<file path="config.mk">
export PLATFORM = ihp-sg13g2
export DESIGN_NAME = axi_lite_reg_slave
export DESIGN_NICKNAME = d
export VERILOG_FILES = /design/src/rtl/axi_lite_pkg.sv /design/src/rtl/axi_lite_reg_bank.sv /design/src/rtl/axi_lite_reg_slave.sv
export SDC_FILE = /design/constraint.sdc
export NUM_CORES = 1
export LEC_CHECK = 0
export BUFFER_PORTS_ARGS = -buffer_cell sg13g2_buf_2
export CORE_UTILIZATION = 29
export DETAILED_ROUTE_END_ITERATION = 8
export GPL_ROUTABILITY_DRIVEN = 0
export GPL_TIMING_DRIVEN = 0
export MAX_ROUTING_LAYER = Metal4
export PLACE_DENSITY = 0.46
export RECOVER_POWER = 100
export SLEW_MARGIN = 40
export SYNTH_ARGS = -nofsm -noshare
export SYNTH_HDL_FRONTEND = slang
export SYNTH_SLANG_ARGS = --single-unit
</file>
<file path="constraint.sdc">
create_clock -name A_CLK -period 5.85 [get_ports A_CLK]
set_clock_uncertainty 0.15 [all_clocks]
set_input_delay 0.585 -clock A_CLK [delete_from_list [all_inputs] [get_ports A_CLK]]
set_output_delay 0.585 -clock A_CLK [all_outputs]
set_load 0.005 [all_outputs]
</file>
<file path="src/rtl/axi_lite_pkg.sv">
// Shared types and constants for the AXI-Lite register slave.
package axi_lite_pkg;

    typedef enum logic [1:0] {
        RESP_OKAY   = 2'b00,
        RESP_SLVERR = 2'b10
    } resp_t;

    localparam int unsigned NUM_REGS = 4;

    localparam logic [3:0] REG_ADDR_0 = 4'h0;
    localparam logic [3:0] REG_ADDR_1 = 4'h4;
    localparam logic [3:0] REG_ADDR_2 = 4'h8;
    localparam logic [3:0] REG_ADDR_3 = 4'hC;

endpackage

</file>
<file path="src/rtl/axi_lite_reg_bank.sv">
// Four 32-bit software registers: byte-strobed write port, combinational read, flat export.
module axi_lite_reg_bank
    import axi_lite_pkg::*;
(
    input  logic                     clk,
    input  logic                     rst,
    input  logic                     we,
    input  logic [1:0]               widx,
    input  logic [31:0]              wdata,
    input  logic [3:0]               wstrb,
    input  logic [1:0]               ridx,
    output logic [31:0]              rdata,
    output logic [NUM_REGS*32-1:0]   reg_q
);

    logic [31:0] regs_q [NUM_REGS];
    logic [31:0] regs_d [NUM_REGS];

    always_comb begin
        regs_d = regs_q;
        if (we) begin
            for (int unsigned b = 0; b < 4; b++) begin
                if (wstrb[b]) begin
                    regs_d[widx][8*b +: 8] = wdata[8*b +: 8];
                end
            end
        end
    end

    always_ff @(posedge clk or posedge rst) begin
        if (rst) begin
            for (int unsigned k = 0; k < NUM_REGS; k++) begin
                regs_q[k] <= '0;
            end
        end else begin
            regs_q <= regs_d;
        end
    end

    // Reads see the pre-write value when a commit lands on the same edge.
    assign rdata = regs_q[ridx];

    always_comb begin
        reg_q = '0;
        for (int unsigned k = 0; k < NUM_REGS; k++) begin
            reg_q[32*k +: 32] = regs_q[k];
        end
    end

endmodule

</file>
<file path="src/rtl/axi_lite_reg_slave.sv">
// AXI-Lite slave exposing four 32-bit registers; AW and W are accepted independently
// and held until both are present, then committed with a single B response.
module axi_lite_reg_slave
    import axi_lite_pkg::*;
#(
    parameter int unsigned ADDR_WIDTH = 32,
    parameter int unsigned DATA_WIDTH = 32
) (
    input  logic                      A_CLK,
    input  logic                      A_RESET,
    input  logic [ADDR_WIDTH-1:0]     AW_ADDR,
    input  logic                      AW_VALID,
    output logic                      AW_READY,
    input  logic [DATA_WIDTH-1:0]     W_DATA,
    input  logic [DATA_WIDTH/8-1:0]   W_STRB,
    input  logic                      W_VALID,
    output logic                      W_READY,
    output logic [1:0]                B_RESP,
    output logic                      B_VALID,
    input  logic                      B_READY,
    input  logic [ADDR_WIDTH-1:0]     AR_ADDR,
    input  logic                      AR_VALID,
    output logic                      AR_READY,
    output logic [DATA_WIDTH-1:0]     R_DATA,
    output logic [1:0]                R_RESP,
    output logic                      R_VALID,
    input  logic                      R_READY,
    output logic [4*DATA_WIDTH-1:0]   REG_Q
);

    if (DATA_WIDTH != 32) begin : g_width_check
        $error("axi_lite_reg_slave supports DATA_WIDTH == 32 only");
    end

    function automatic logic addr_ok(input logic [ADDR_WIDTH-1:0] a);
        return (a[ADDR_WIDTH-1:4] == '0) && (a[1:0] == 2'b00);
    endfunction

    logic                    aw_held_q, aw_held_d;
    logic [ADDR_WIDTH-1:0]   aw_addr_q, aw_addr_d;
    logic                    w_held_q, w_held_d;
    logic [DATA_WIDTH-1:0]   w_data_q, w_data_d;
    logic [DATA_WIDTH/8-1:0] w_strb_q, w_strb_d;
    logic                    b_valid_q, b_valid_d;
    resp_t                   b_resp_q, b_resp_d;
    logic                    r_valid_q, r_valid_d;
    resp_t                   r_resp_q, r_resp_d;
    logic [DATA_WIDTH-1:0]   r_data_q, r_data_d;

    logic                    aw_hs, w_hs, ar_hs, commit, wr_ok, rd_ok;
    logic [ADDR_WIDTH-1:0]   wr_addr;
    logic [DATA_WIDTH-1:0]   wr_data, bank_rdata;
    logic [DATA_WIDTH/8-1:0] wr_strb;

    assign AW_READY = !aw_held_q && !b_valid_q;
    assign W_READY  = !w_held_q && !b_valid_q;
    assign AR_READY = !r_valid_q;

    assign aw_hs  = AW_VALID && AW_READY;
    assign w_hs   = W_VALID && W_READY;
    assign ar_hs  = AR_VALID && AR_READY;
    assign commit = (aw_held_q || aw_hs) && (w_held_q || w_hs);

    // Held beats take priority; otherwise the beat handshaking this cycle is used directly.
    assign wr_addr = aw_held_q ? aw_addr_q : AW_ADDR;
    assign wr_data = w_held_q ? w_data_q : W_DATA;
    assign wr_strb = w_held_q ? w_strb_q : W_STRB;
    assign wr_ok   = addr_ok(wr_addr);
    assign rd_ok   = addr_ok(AR_ADDR);

    always_comb begin
        aw_held_d = aw_held_q;
        aw_addr_d = aw_addr_q;
        w_held_d  = w_held_q;
        w_data_d  = w_data_q;
        w_strb_d  = w_strb_q;
        b_valid_d = b_valid_q;
        b_resp_d  = b_resp_q;
        r_valid_d = r_valid_q;
        r_resp_d  = r_resp_q;
        r_data_d  = r_data_q;

        if (b_valid_q && B_READY) begin
            b_valid_d = 1'b0;
        end
        if (commit) begin
            aw_held_d = 1'b0;
            w_held_d  = 1'b0;
            b_valid_d = 1'b1;
            if (wr_ok) b_resp_d = RESP_OKAY;
            else       b_resp_d = RESP_SLVERR;
        end else begin
            if (aw_hs) begin
                aw_held_d = 1'b1;
                aw_addr_d = AW_ADDR;
            end
            if (w_hs) begin
                w_held_d = 1'b1;
                w_data_d = W_DATA;
                w_strb_d = W_STRB;
            end
        end

        if (ar_hs) begin
            r_valid_d = 1'b1;
            if (rd_ok) begin
                r_resp_d = RESP_OKAY;
                r_data_d = bank_rdata;
            end else begin
                r_resp_d = RESP_SLVERR;
                r_data_d = '0;
            end
        end else if (r_valid_q && R_READY) begin
            r_valid_d = 1'b0;
        end
    end

    always_ff @(posedge A_CLK or posedge A_RESET) begin
        if (A_RESET) begin
            aw_held_q <= 1'b0;
            aw_addr_q <= '0;
            w_held_q  <= 1'b0;
            w_data_q  <= '0;
            w_strb_q  <= '0;
            b_valid_q <= 1'b0;
            b_resp_q  <= RESP_OKAY;
            r_valid_q <= 1'b0;
            r_resp_q  <= RESP_OKAY;
            r_data_q  <= '0;
        end else begin
            aw_held_q <= aw_held_d;
            aw_addr_q <= aw_addr_d;
            w_held_q  <= w_held_d;
            w_data_q  <= w_data_d;
            w_strb_q  <= w_strb_d;
            b_valid_q <= b_valid_d;
            b_resp_q  <= b_resp_d;
            r_valid_q <= r_valid_d;
            r_resp_q  <= r_resp_d;
            r_data_q  <= r_data_d;
        end
    end

    assign B_VALID = b_valid_q;
    assign B_RESP  = b_resp_q;
    assign R_VALID = r_valid_q;
    assign R_RESP  = r_resp_q;
    assign R_DATA  = r_data_q;

    axi_lite_reg_bank u_bank (
        .clk   (A_CLK),
        .rst   (A_RESET),
        .we    (commit && wr_ok),
        .widx  (wr_addr[3:2]),
        .wdata (wr_data),
        .wstrb (wr_strb),
        .ridx  (AR_ADDR[3:2]),
        .rdata (bank_rdata),
        .reg_q (REG_Q)
    );

endmodule

</file>
==> metrics.txt, run 1 <==
outcome finished clean; n_taps 0; Worst Path Max Fanout 8; simple-gate share of the synthesized area under 10%; Initial Util between 20 and 30%; WP buf/inv 7; Hold Vio Cnt, Final 0; final-report max-slew violation count 0; CP most frequent cell buf_1; xor/xnor cell area share of the yosys netlist 0%; # H-tree levels 3; Synth Register Bits 234; Buffers on Ports ~270; ys flop type dfrbpq_1; min-delay src R_RESP[1]; fin util a little over a third; hold buffer count at cts 0; cells on worst reg2reg path 11; final WL 49.6 mm; first-pass GRT wire length about 70 mm; share of cells above drive strength 1 14.8%; Worst VDD drop 2.05 mV; CP top delay family buffers and inverters; Hold Slack about 0.14 ns; Inserted Diodes 0; Die Span Y between 200 and 300 microns; DR WL/cell 45.5 microns; Clock Tree Root buf_8; Hold Crit Endpoint R_RESP[1]; power per cell area 199 nW/um^2; Fmax ~360 MHz; hold-critical path depth 2; Avg Synthesized Cell Area 27.1 sq um; DIE AREA roughly 86,000 sq um; critical path's slowest cell dlygate4sd3_1; Tcrit/Tclk final between 40% and 50%; GRT Overall Usage between 10% and 20%; number of max-cap violations 0; CP required around 5.9 ns; critical-path cell list buf_1 > buf_1 > inv_1 > nor4_1 > nand4_1 > buf_1 > dlygate4sd3_1 > buf_1 > a221oi_1 > buf_1 > mux2_1; DR pass1 iterations 4; P_leak 2750 nW; final antenna-violating net count 0; # fillers 4,090; cts repair resizes 0; post-synth cell types 34; Critical Path AT between 2 and 3 ns; final setup violation count 0; kind of critical path reg2reg; mux contribution to synthesized area about 28%; hpwl dp 38.6 mm; number of global-route vias before repair 8,014; r2r endpoint u_bank.reg_q[54]; # placed instances roughly 1,000; Post-Synthesis Cells 711; latest clock arrival within the worst-skew pair approximately 0.30 ns; largest net degree at the start of global routing 9; RR Startpoint aw_held_q; Rows 67; TritonCTS Sinks between 200 and 250; Vias ~7,000; # DRC 0; post-synthesis compound-gate area fraction 3.85%; Slew headroom between 80% and 90%; sequential share of the synthesized area 59.4%; RSZ-0062 raised after global routing no; Clock Path Buffers 3; Ys Warns 1; clk slew on worst S/H paths roughly 0.030 ns; global route overflow 0; Syn-to-layout area delta 21.2%; initial DRC count roughly 300; largest family of logic cells by synthesized area multiplexers; critical path capture point type flip-flop; Hold Path Class reg2reg; Crit path largest cell delay 0.47 ns; Nets around 1,200; Core ar. 65,200 sq um; Post-Syn Area slightly below 20,000 sq um; startpoint types flip-flop; Worst Tran Pin Value between 0.4 and 0.5 ns; worst reg2reg setup slack ~3.1 ns; max-fanout violation count 0; CTS tree done; setup TNS 0 ns; Non-Filler Instances 1,091; Ports approximately 280; Min Clock Period, post-route between 2 and 3 ns; vias per std cell between 6 and 7; Num CTS Buffers 39; die width about 290 microns; Post-CTS Setup Bufs 0; antenna violations before repair 0
[synth_stat cells, types with 2 or more instances]
| library cell | number | area (sq um) |
|---|---|---|
| nand2b_1 | 6 | 54.4 |
| nor2_1 | 3 | 21.8 |
| a21oi_1 | 3 | 27.2 |
| a22oi_1 | 2 | 21.7 |
| buf_2 | 9 | 81.6 |
| and2_1 | 33 | 299 |
| buf_8 | 11 | 259 |
| nor4_2 | 10 | 218 |
| nand4_1 | 5 | 54.4 |
| nor4_1 | 11 | 120 |
| nor3_1 | 5 | 45.4 |
| dfrbpq_1 | 234 | 11500 |
| mux4_1 | 32 | 1220 |
| nand2_1 | 10 | 72.6 |
| mux2_1 | 226 | 4100 |
| buf_4 | 5 | 72.6 |
| buf_1 | 27 | 196 |
| a21o_1 | 32 | 406 |
| nor2b_1 | 4 | 36.3 |
| a221oi_1 | 16 | 232 |
| o21ai_1 | 6 | 54.4 |
| nand3b_1 | 3 | 38.1 |
| inv_1 | 6 | 32.7 |
| nand3_1 | 2 | 18.1 |
[worst reg2reg max path, stage delays in order, from the launching register on]
cell,delay (ns)
dfrbpq_1,0.19
buf_1,0.11
buf_1,0.16
inv_1,0.08
nor4_1,0.20
nand4_1,0.15
buf_1,0.18
dlygate4sd3_1,0.47
buf_1,0.16
a221oi_1,0.22
buf_1,0.33
mux2_1,0.23
[kinds of logic (layout without fill, tap and decap cells)]
family	count (synthesis)	count (layout)
AO/OA/AOI/OAI	59	59
buffers and inverters	61	440
AND/OR/NAND/NOR	97	97
flip-flops	234	234
other	1	2
multiplexers	259	259
[flip-flops by register name, summed over array words and instances (netlist names)]
| register | flops |
|---|---|
| u_bank.reg_q | 128 |
| R_DATA | 32 |
| R_RESP | 1 |
| w_data_q | 32 |
| B_RESP | 1 |
| aw_addr_q | 32 |
| w_strb_q | 4 |
| w_held_q | 1 |
| R_VALID | 1 |
| aw_held_q | 1 |
| B_VALID | 1 |
[cells in the final DEF (no fill, tap or decap), types with 4 or more instances in the layout]
master    netlist  final
a21o_1         32     32
a221oi_1       16     16
and2_1         33     33
buf_1          27    282
buf_16          1     33
buf_2           9    105
buf_8          11      9
dfrbpq_1      234    234
inv_1           6      7
mux2_1        226    226
mux4_1         32     32
nand2_1        10     10
nand2b_1        6      6
nand4_1         5      5
nor2_1          3      4
nor2b_1         4      4
nor3_1          5      5
nor4_1         11     12
nor4_2         10      9
o21ai_1         6      6
[per-layer routing]
| layer | vias to the layer above | routed length (microns) | track usage [%] |
|---|---|---|---|
| Metal1 | 3608 | - | - |
| Metal3 | 40 | 24300 | 13.4 |
| Metal4 | 0 | 494 | 0 |
| Metal2 | 3332 | 24800 | 16.9 |
| Metal5 | - | 0 | - |
[worst max-delay path by stage]
stage          slack (ns)               end        start  depth (start not counted)
5_1_grt              2.75  u_bank.reg_q[55]    aw_held_q                         11
2_1_floorplan        0.95         B_RESP[1]      A_RESET                          1
6_report             3.08  u_bank.reg_q[54]    aw_held_q                         11
4_1_cts              3.33           W_READY     w_held_q                          7
3_3_place_gp        -1.12         R_DATA[3]      A_RESET                          2
3_5_place_dp         3.34  u_bank.reg_q[55]  AW_ADDR[11]                         10
[power breakdown]
part	total, W	internal (W)	switching, W
Clock	0.00143	0.000931	0.000495
Sequential	0.00263	0.00253	0.000104
Combinational	0.000591	0.000321	0.000270
[final cells by class]
type                       count  area, sq um  area share (%)
multi-input combinational    415         7110            30.4
sequential                   234        11500            49.0
tie                            2         14.5          0.0621
clock buffer                  42         1710            7.31
timing repair buffer         337         2640            11.3
buffer                        53          408            1.75
inverter                       8         45.4           0.194
[metrics by stage]
step                area [sq um]  worst slack [ns]  power [W]
finish                     23400              3.08    0.00465
global route               23400              2.75    0.00482
CTS                        24000              3.33    0.00472
detailed placement         22200              3.34    0.00328
global placement           21800             -1.12    0.00330
floorplan                  19300             0.949    0.00307
Note: power is estimated with default switching activity, not from simulation.
==> run 2: changes to the inputs <==
- clock period: 5.85 -> 2.7 ns (I/O delays scaled with it)
==> run 2 against run 1 <==
Setup slack got worse by 2.7 ns. Final area increased by 2.9%. Sequential share of layout area decreased by 1.4 points. Critical path depth unchanged. Die area unchanged. Via count increased by 3.3%. Clock power increased by 120%. First-iteration DRC count increased by 14%. Fmax increased by 21%. Register-to-register slack got worse by 2.7 ns. Combinational power increased by 120%. Non-clock buffer count increased by 32. Largest cell class unchanged. Largest power group unchanged.
==> metrics.txt, run 2 (synthesis gave the netlist of run 1 again) <==
final setup violation count 0 (unchanged); Largest register FFs 128 (unchanged); Critical Path AT 2.31 ns (-0.47 ns); Hold Vio Cnt, Final 0 (unchanged); vias per std cell 6.42 (+0.34%); TritonCTS Sinks 234 (unchanged); setup TNS 0 ns (unchanged); Initial Util 29.6% (unchanged); max-fanout violation count 0 (unchanged); Worst VDD drop 3.69 mV (+80%); Clk network pwr share 30.6% (about the same); n_taps 0 (unchanged); Worst Path Max Fanout 8 (unchanged); # DRC 0 (unchanged); Hold Slack 0.0339 ns (-0.107 ns); P_leak 2730 nW (-0.79%); Slew headroom 78.6% (-1.6 points); Comb power frac 13.0% (+0.3 points); die width 293 microns (unchanged); Buffers on Ports 271 (unchanged); RSZ-0062 raised after global routing no; number of global-route vias before repair 8,283 (+3.4%); DR WL Metal4 454 microns (-8.1%); Min Clock Period, post-route 2.29 ns (-0.478 ns); switching pwr 0.00190 W (+120%); Nets 1,229 (+2.7%); Core ar. 65,200 sq um (unchanged); switching share of power 18.8% (+0.10 points); WL Metal3 24.4 mm (+0.39%); worst reg2reg setup slack 0.41 ns (-2.67 ns); final-report max-slew violation count 0 (unchanged); DR pass1 iterations 6 (+2); Tcrit/Tclk final 84.7% (+37 points); final antenna-violating net count 0 (unchanged); DR WL/cell 45.7 microns (+0.47%); hpwl dp 39.9 mm (+3.6%); share of cells above drive strength 1 15.1% (+0.29 points); GRT Overall Usage 10.6% (+0.24 points); global route overflow 0 (unchanged); DR top layer Metal4; Rows 67 (unchanged); DIE AREA 85,800 sq um (unchanged); power per cell area 420 nW/um^2 (+110%); number of max-cap violations 0 (unchanged); Num CTS Buffers 39 (unchanged); Clock Tree Root buf_8; final WL 51.3 mm (+3.4%); Ports 276 (unchanged); most common cell after layout, fill and taps aside buf_1; fin worst setup slack 0.412 ns (-2.67 ns); outcome finished clean; Vias 7,209 (+3.3%); startpoint types flip-flop; Internal 0.00821 W (+120%); dpl ws 0.440 ns (-2.90 ns); Fmax 437 MHz (+21%); Inserted Diodes 0 (unchanged); initial DRC count 343 (+14%); Hold Path Class in2reg; latest clock arrival within the worst-skew pair 0.29 ns (about the same); wl on Metal2 26.4 mm (+6.6%); first-pass GRT wire length 72.3 mm (+3.3%); Clock Path Buffers 3 (unchanged); largest net degree at the start of global routing 9 (unchanged); critical path capture point type flip-flop; kind of critical path reg2reg; CP required 2.72 ns (-3.15 ns); # H-tree levels 3 (unchanged); Seq pwr share 56.4% (-0.2 points); Worst Tran Pin Value 0.536 ns (+0.0396 ns); antenna violations before repair 0 (unchanged); most frequent cells in the layout 274 x buf_1, 234 x dfrbpq_1, 226 x mux2_1, 104 x buf_2; clk slew on worst S/H paths 0.03 ns (about the same); Syn-to-layout area delta 24.7%; Die Span Y 293 microns (unchanged); CTS tree done
run 2: final cells by class:
cell class	instances	area [sq um]
Sequential cell	234	11500
Clock buffer	42	1710
Multi-Input combinational cell	415	7110
Fill cell	4038	41100
Buffer	53	552
Tie cell	2	14.5
Inverter	8	50.8
Timing Repair Buffer	369	3180
run 2: critical path, cell delays in order (launching register included):
cell      delay [ns]
dfrbpq_1        0.19
buf_1           0.11
buf_1           0.20
inv_4           0.05
nor4_1          0.19
nand4_1         0.15
buf_1           0.22
buf_16          0.13
buf_1           0.14
a221oi_1        0.29
buf_8           0.18
mux2_1          0.16
run 2: path summary, 6_finish.rpt:
kind                            start               end  cells after the start
setup / recovery            aw_held_q  u_bank.reg_q[87]                     11
setup reg to reg            aw_held_q  u_bank.reg_q[87]                     11
min in group asynchronous     A_RESET      w_data_q[15]                      4
hold reg to reg             R_RESP[1]         R_RESP[1]                      2
max in group asynchronous     A_RESET  u_bank.reg_q[68]                      6
hold / removal             W_DATA[13]      w_data_q[13]                      2
run 2: per-layer routing:
layer | global-route usage, % | vias up
Metal5 | - | -
Metal4 | 0.0199 | 0
Metal3 | 13.3 | 50
Metal2 | 17.8 | 3481
Metal1 | - | 3678
run 2: power by group through the flow:
| stage | Sequential (W) | Clock, W | Combinational, W |
|---|---|---|---|
| 3_3_place_gp | 0.00578 | 0 | 0.00131 |
| 5_1_grt | 0.00576 | 0.00325 | 0.00147 |
| 6_report | 0.00570 | 0.00309 | 0.00132 |
| 4_1_cts | 0.00571 | 0.00313 | 0.00140 |
| 3_5_place_dp | 0.00574 | 0 | 0.00137 |
| 2_1_floorplan | 0.00570 | 0 | 0.000921 |
run 2: repair_timing:
item,in CTS,in global routing
resized for setup,0,0
setup buffers,0,0
endpoints found under the hold margin,28,6
hold buffers,28,6
run 2: stage by stage:
stage / instances / util (%) / instance area, sq um / power, W
4_1_cts: 1117 / 37.4 / 24400 / 0.0102
3_3_place_gp: 983 / 33.4 / 21800 / 0.00709
3_5_place_dp: 1047 / 34.1 / 22200 / 0.00711
6_report: 1123 / 36.9 / 24100 / 0.0101
2_1_floorplan: 712 / - / 19300 / 0.00662
5_1_grt: 1123 / 36.9 / 24100 / 0.0105
==> run 3: changes to the inputs <==
- PLACE_DENSITY: 0.46 -> 0.47
- clock period: 2.7 -> 2.1 ns (I/O delays scaled with it)
==> run 3 against run 2 <==
Global-route usage fell by 0.26 points. First-iteration DRC count fell by 20%. Flip-flop and latch count is the same. Wire length decreased by 2.5%. Die area is the same. Non-clock buffer count increased by 39. Total power grew 30%. Register-to-register slack lost 0.30 ns. Critical path depth did not move. Cell count is 3.5% higher. Final area increased by 3.4%.
==> metrics.txt, run 3 (synthesis gave the netlist of run 1 again) <==
Initial Util 29.6% (unchanged); DR WL Metal4 269 microns (-41%); Tcrit/Tclk final between 90% and 100%; outcome finished clean; switching share of power 18.8% (about the same); number of global-route vias before repair 8,204 (-0.95%); P_leak 2710 nW (-0.81%); Inserted Diodes 0 (unchanged); final WL 50.0 mm (-2.5%); kind of critical path in2reg; Buffers on Ports 271 (unchanged); cells on worst reg2reg path 10 (-1); # DRC 0 (unchanged); dpl ws -0.0775 ns (-0.518 ns); TritonCTS Sinks 234 (unchanged); global route overflow 0 (unchanged); Critical Path AT 2.04 ns (-0.27 ns); antenna violations before repair 0 (unchanged); Ports 276 (unchanged); power per cell area 527 nW/um^2 (+25%); Core ar. 65,200 sq um (unchanged); Worst Path Max Fanout 8 (unchanged); final setup violation count 0 (unchanged); Clk network pwr share 30.4% (-0.2 points); n_taps 0 (unchanged); most common cell after layout, fill and taps aside buf_1; DIE AREA 85,800 sq um (unchanged); clk slew on worst S/H paths 0.03 ns (about the same); Clock Path Buffers 3 (unchanged); final antenna-violating net count 0 (unchanged); startpoint types input port; Min Clock Period, post-route between 2 and 2.5 ns; Clock Tree Root buf_8; Comb power frac 13.6% (+0.6 points); min-delay src R_RESP[1]; Nets 1,268 (+3.2%); WL Metal3 24.2 mm (-0.93%); CTS tree done; Hold Crit Endpoint R_RESP[1]; fin util 38.2% (+1.3 points); RSZ-0062 raised after global routing yes; max-fanout violation count 0 (unchanged); wl on Metal2 25.6 mm (-3.3%); Die Span Y 293 microns (unchanged); Slew headroom 81.3% (+2.6 points); Internal 0.0106 W (+30%); GRT Overall Usage 10.3% (-0.26 points); Seq pwr share 55.9% (-0.5 points); Hold Slack 0.138 ns (+0.104 ns); share of cells above drive strength 1 17.1% (+2.0 points); Rows 67 (unchanged); critical path capture point type flip-flop; DR pass1 iterations 4 (-2); initial DRC count 274 (-20%); switching pwr 0.00246 W (+30%); worst reg2reg setup slack 0.11 ns (-0.30 ns); Fmax 497 MHz; Hold Vio Cnt, Final 0 (unchanged); # fillers 3,938 (-2.5%); hpwl dp 38.5 mm (-3.5%); RR Startpoint aw_held_q; r2r endpoint u_bank.reg_q[34]; CP required 2.12 ns (-0.60 ns); DR WL/cell 43.0 microns (-5.8%); hold-critical path depth 2 (unchanged); most frequent cells in the layout 251 x buf_1, 233 x dfrbpq_1, 226 x mux2_1, 116 x buf_2, 72 x dlygate4sd3_1; Hold Path Class reg2reg; final-report max-slew violation count 0 (unchanged); latest clock arrival within the worst-skew pair 0.30 ns (about the same); die width 293 microns (unchanged); # H-tree levels 3 (unchanged); Num CTS Buffers 39 (unchanged); # placed instances 1,047 (unchanged); Largest register FFs 128 (unchanged); setup TNS 0 ns (unchanged); fin worst setup slack 0.0859 ns (-0.327 ns); Worst Tran Pin Value 0.470 ns (-0.0660 ns); Worst VDD drop 6.28 mV (+70%); Non-Filler Instances 1,162 (+3.5%); Vias 7,178 (-0.43%); vias per std cell 6.18 (-3.8%); largest net degree at the start of global routing 9 (unchanged); Syn-to-layout area delta 29.0%; first-pass GRT wire length 70.7 mm (-2.3%); number of max-cap violations 0 (unchanged)
[run 3: repair_timing]
item	in CTS	in global routing
hold buffers	72	0
setup endpoints to repair	65	117
endpoints found under the hold margin	72	0
gates resized for setup	3	11
setup buffers	1	0
pin swaps	2	4
[run 3: metrics by stage]
step	power, W	cell area (sq um)
floorplan	0.00849	19300
global placement	0.00910	21800
detailed placement	0.00915	22200
CTS	0.0132	25100
global route	0.0136	24900
finish	0.0131	24900
[run 3: final cells by class]
type | count | area, sq um | area share [%]
Buffer | 53 | 675 | 2.71
Clock buffer | 42 | 1710 | 6.87
Inverter | 8 | 50.8 | 0.204
Multi-Input combinational cell | 415 | 7140 | 28.7
Sequential cell | 234 | 11500 | 46.1
Tie cell | 2 | 14.5 | 0.0583
Timing Repair Buffer | 408 | 3830 | 15.4
[run 3: power groups by stage]
stage	registers (W)	clock network, W	logic [W]
5_1_grt	0.00741	0.00421	0.00197
4_1_cts	0.00735	0.00405	0.00185
3_5_place_dp	0.00739	0	0.00176
6_report	0.00733	0.00399	0.00179
2_1_floorplan	0.00731	0	0.00118
3_3_place_gp	0.00740	0	0.00170
[run 3: worst max-delay path by stage]
stage / cells past startpoint / startpoint / slack (ns) / endpoint
2_1_floorplan: 1 / A_RESET / 0.50 / B_RESP[1]
3_5_place_dp: 11 / aw_held_q / -0.08 / u_bank.reg_q[55]
4_1_cts: 11 / AW_ADDR[22] / 0.01 / u_bank.reg_q[55]
6_report: 11 / AW_ADDR[26] / 0.09 / u_bank.reg_q[64]
3_3_place_gp: 2 / A_RESET / -0.19 / u_bank.reg_q[107]
5_1_grt: 10 / aw_held_q / -0.001 / u_bank.reg_q[2]
[run 3: metal layers]
metal,part of all wire [%],global-route usage (%)
Metal5,0,-
Metal4,0.54,0
Metal3,48,13.1
Metal2,51,17.2
[run 3: worst max-delay path: stages]
cell	delay [ns]
dlygate4sd3_1	0.36
buf_2	0.08
nor3_1	0.13
nand4_1	0.20
or2_1	0.20
buf_8	0.11
buf_4	0.08
buf_4	0.09
a221oi_1	0.25
buf_8	0.16
mux2_1	0.16
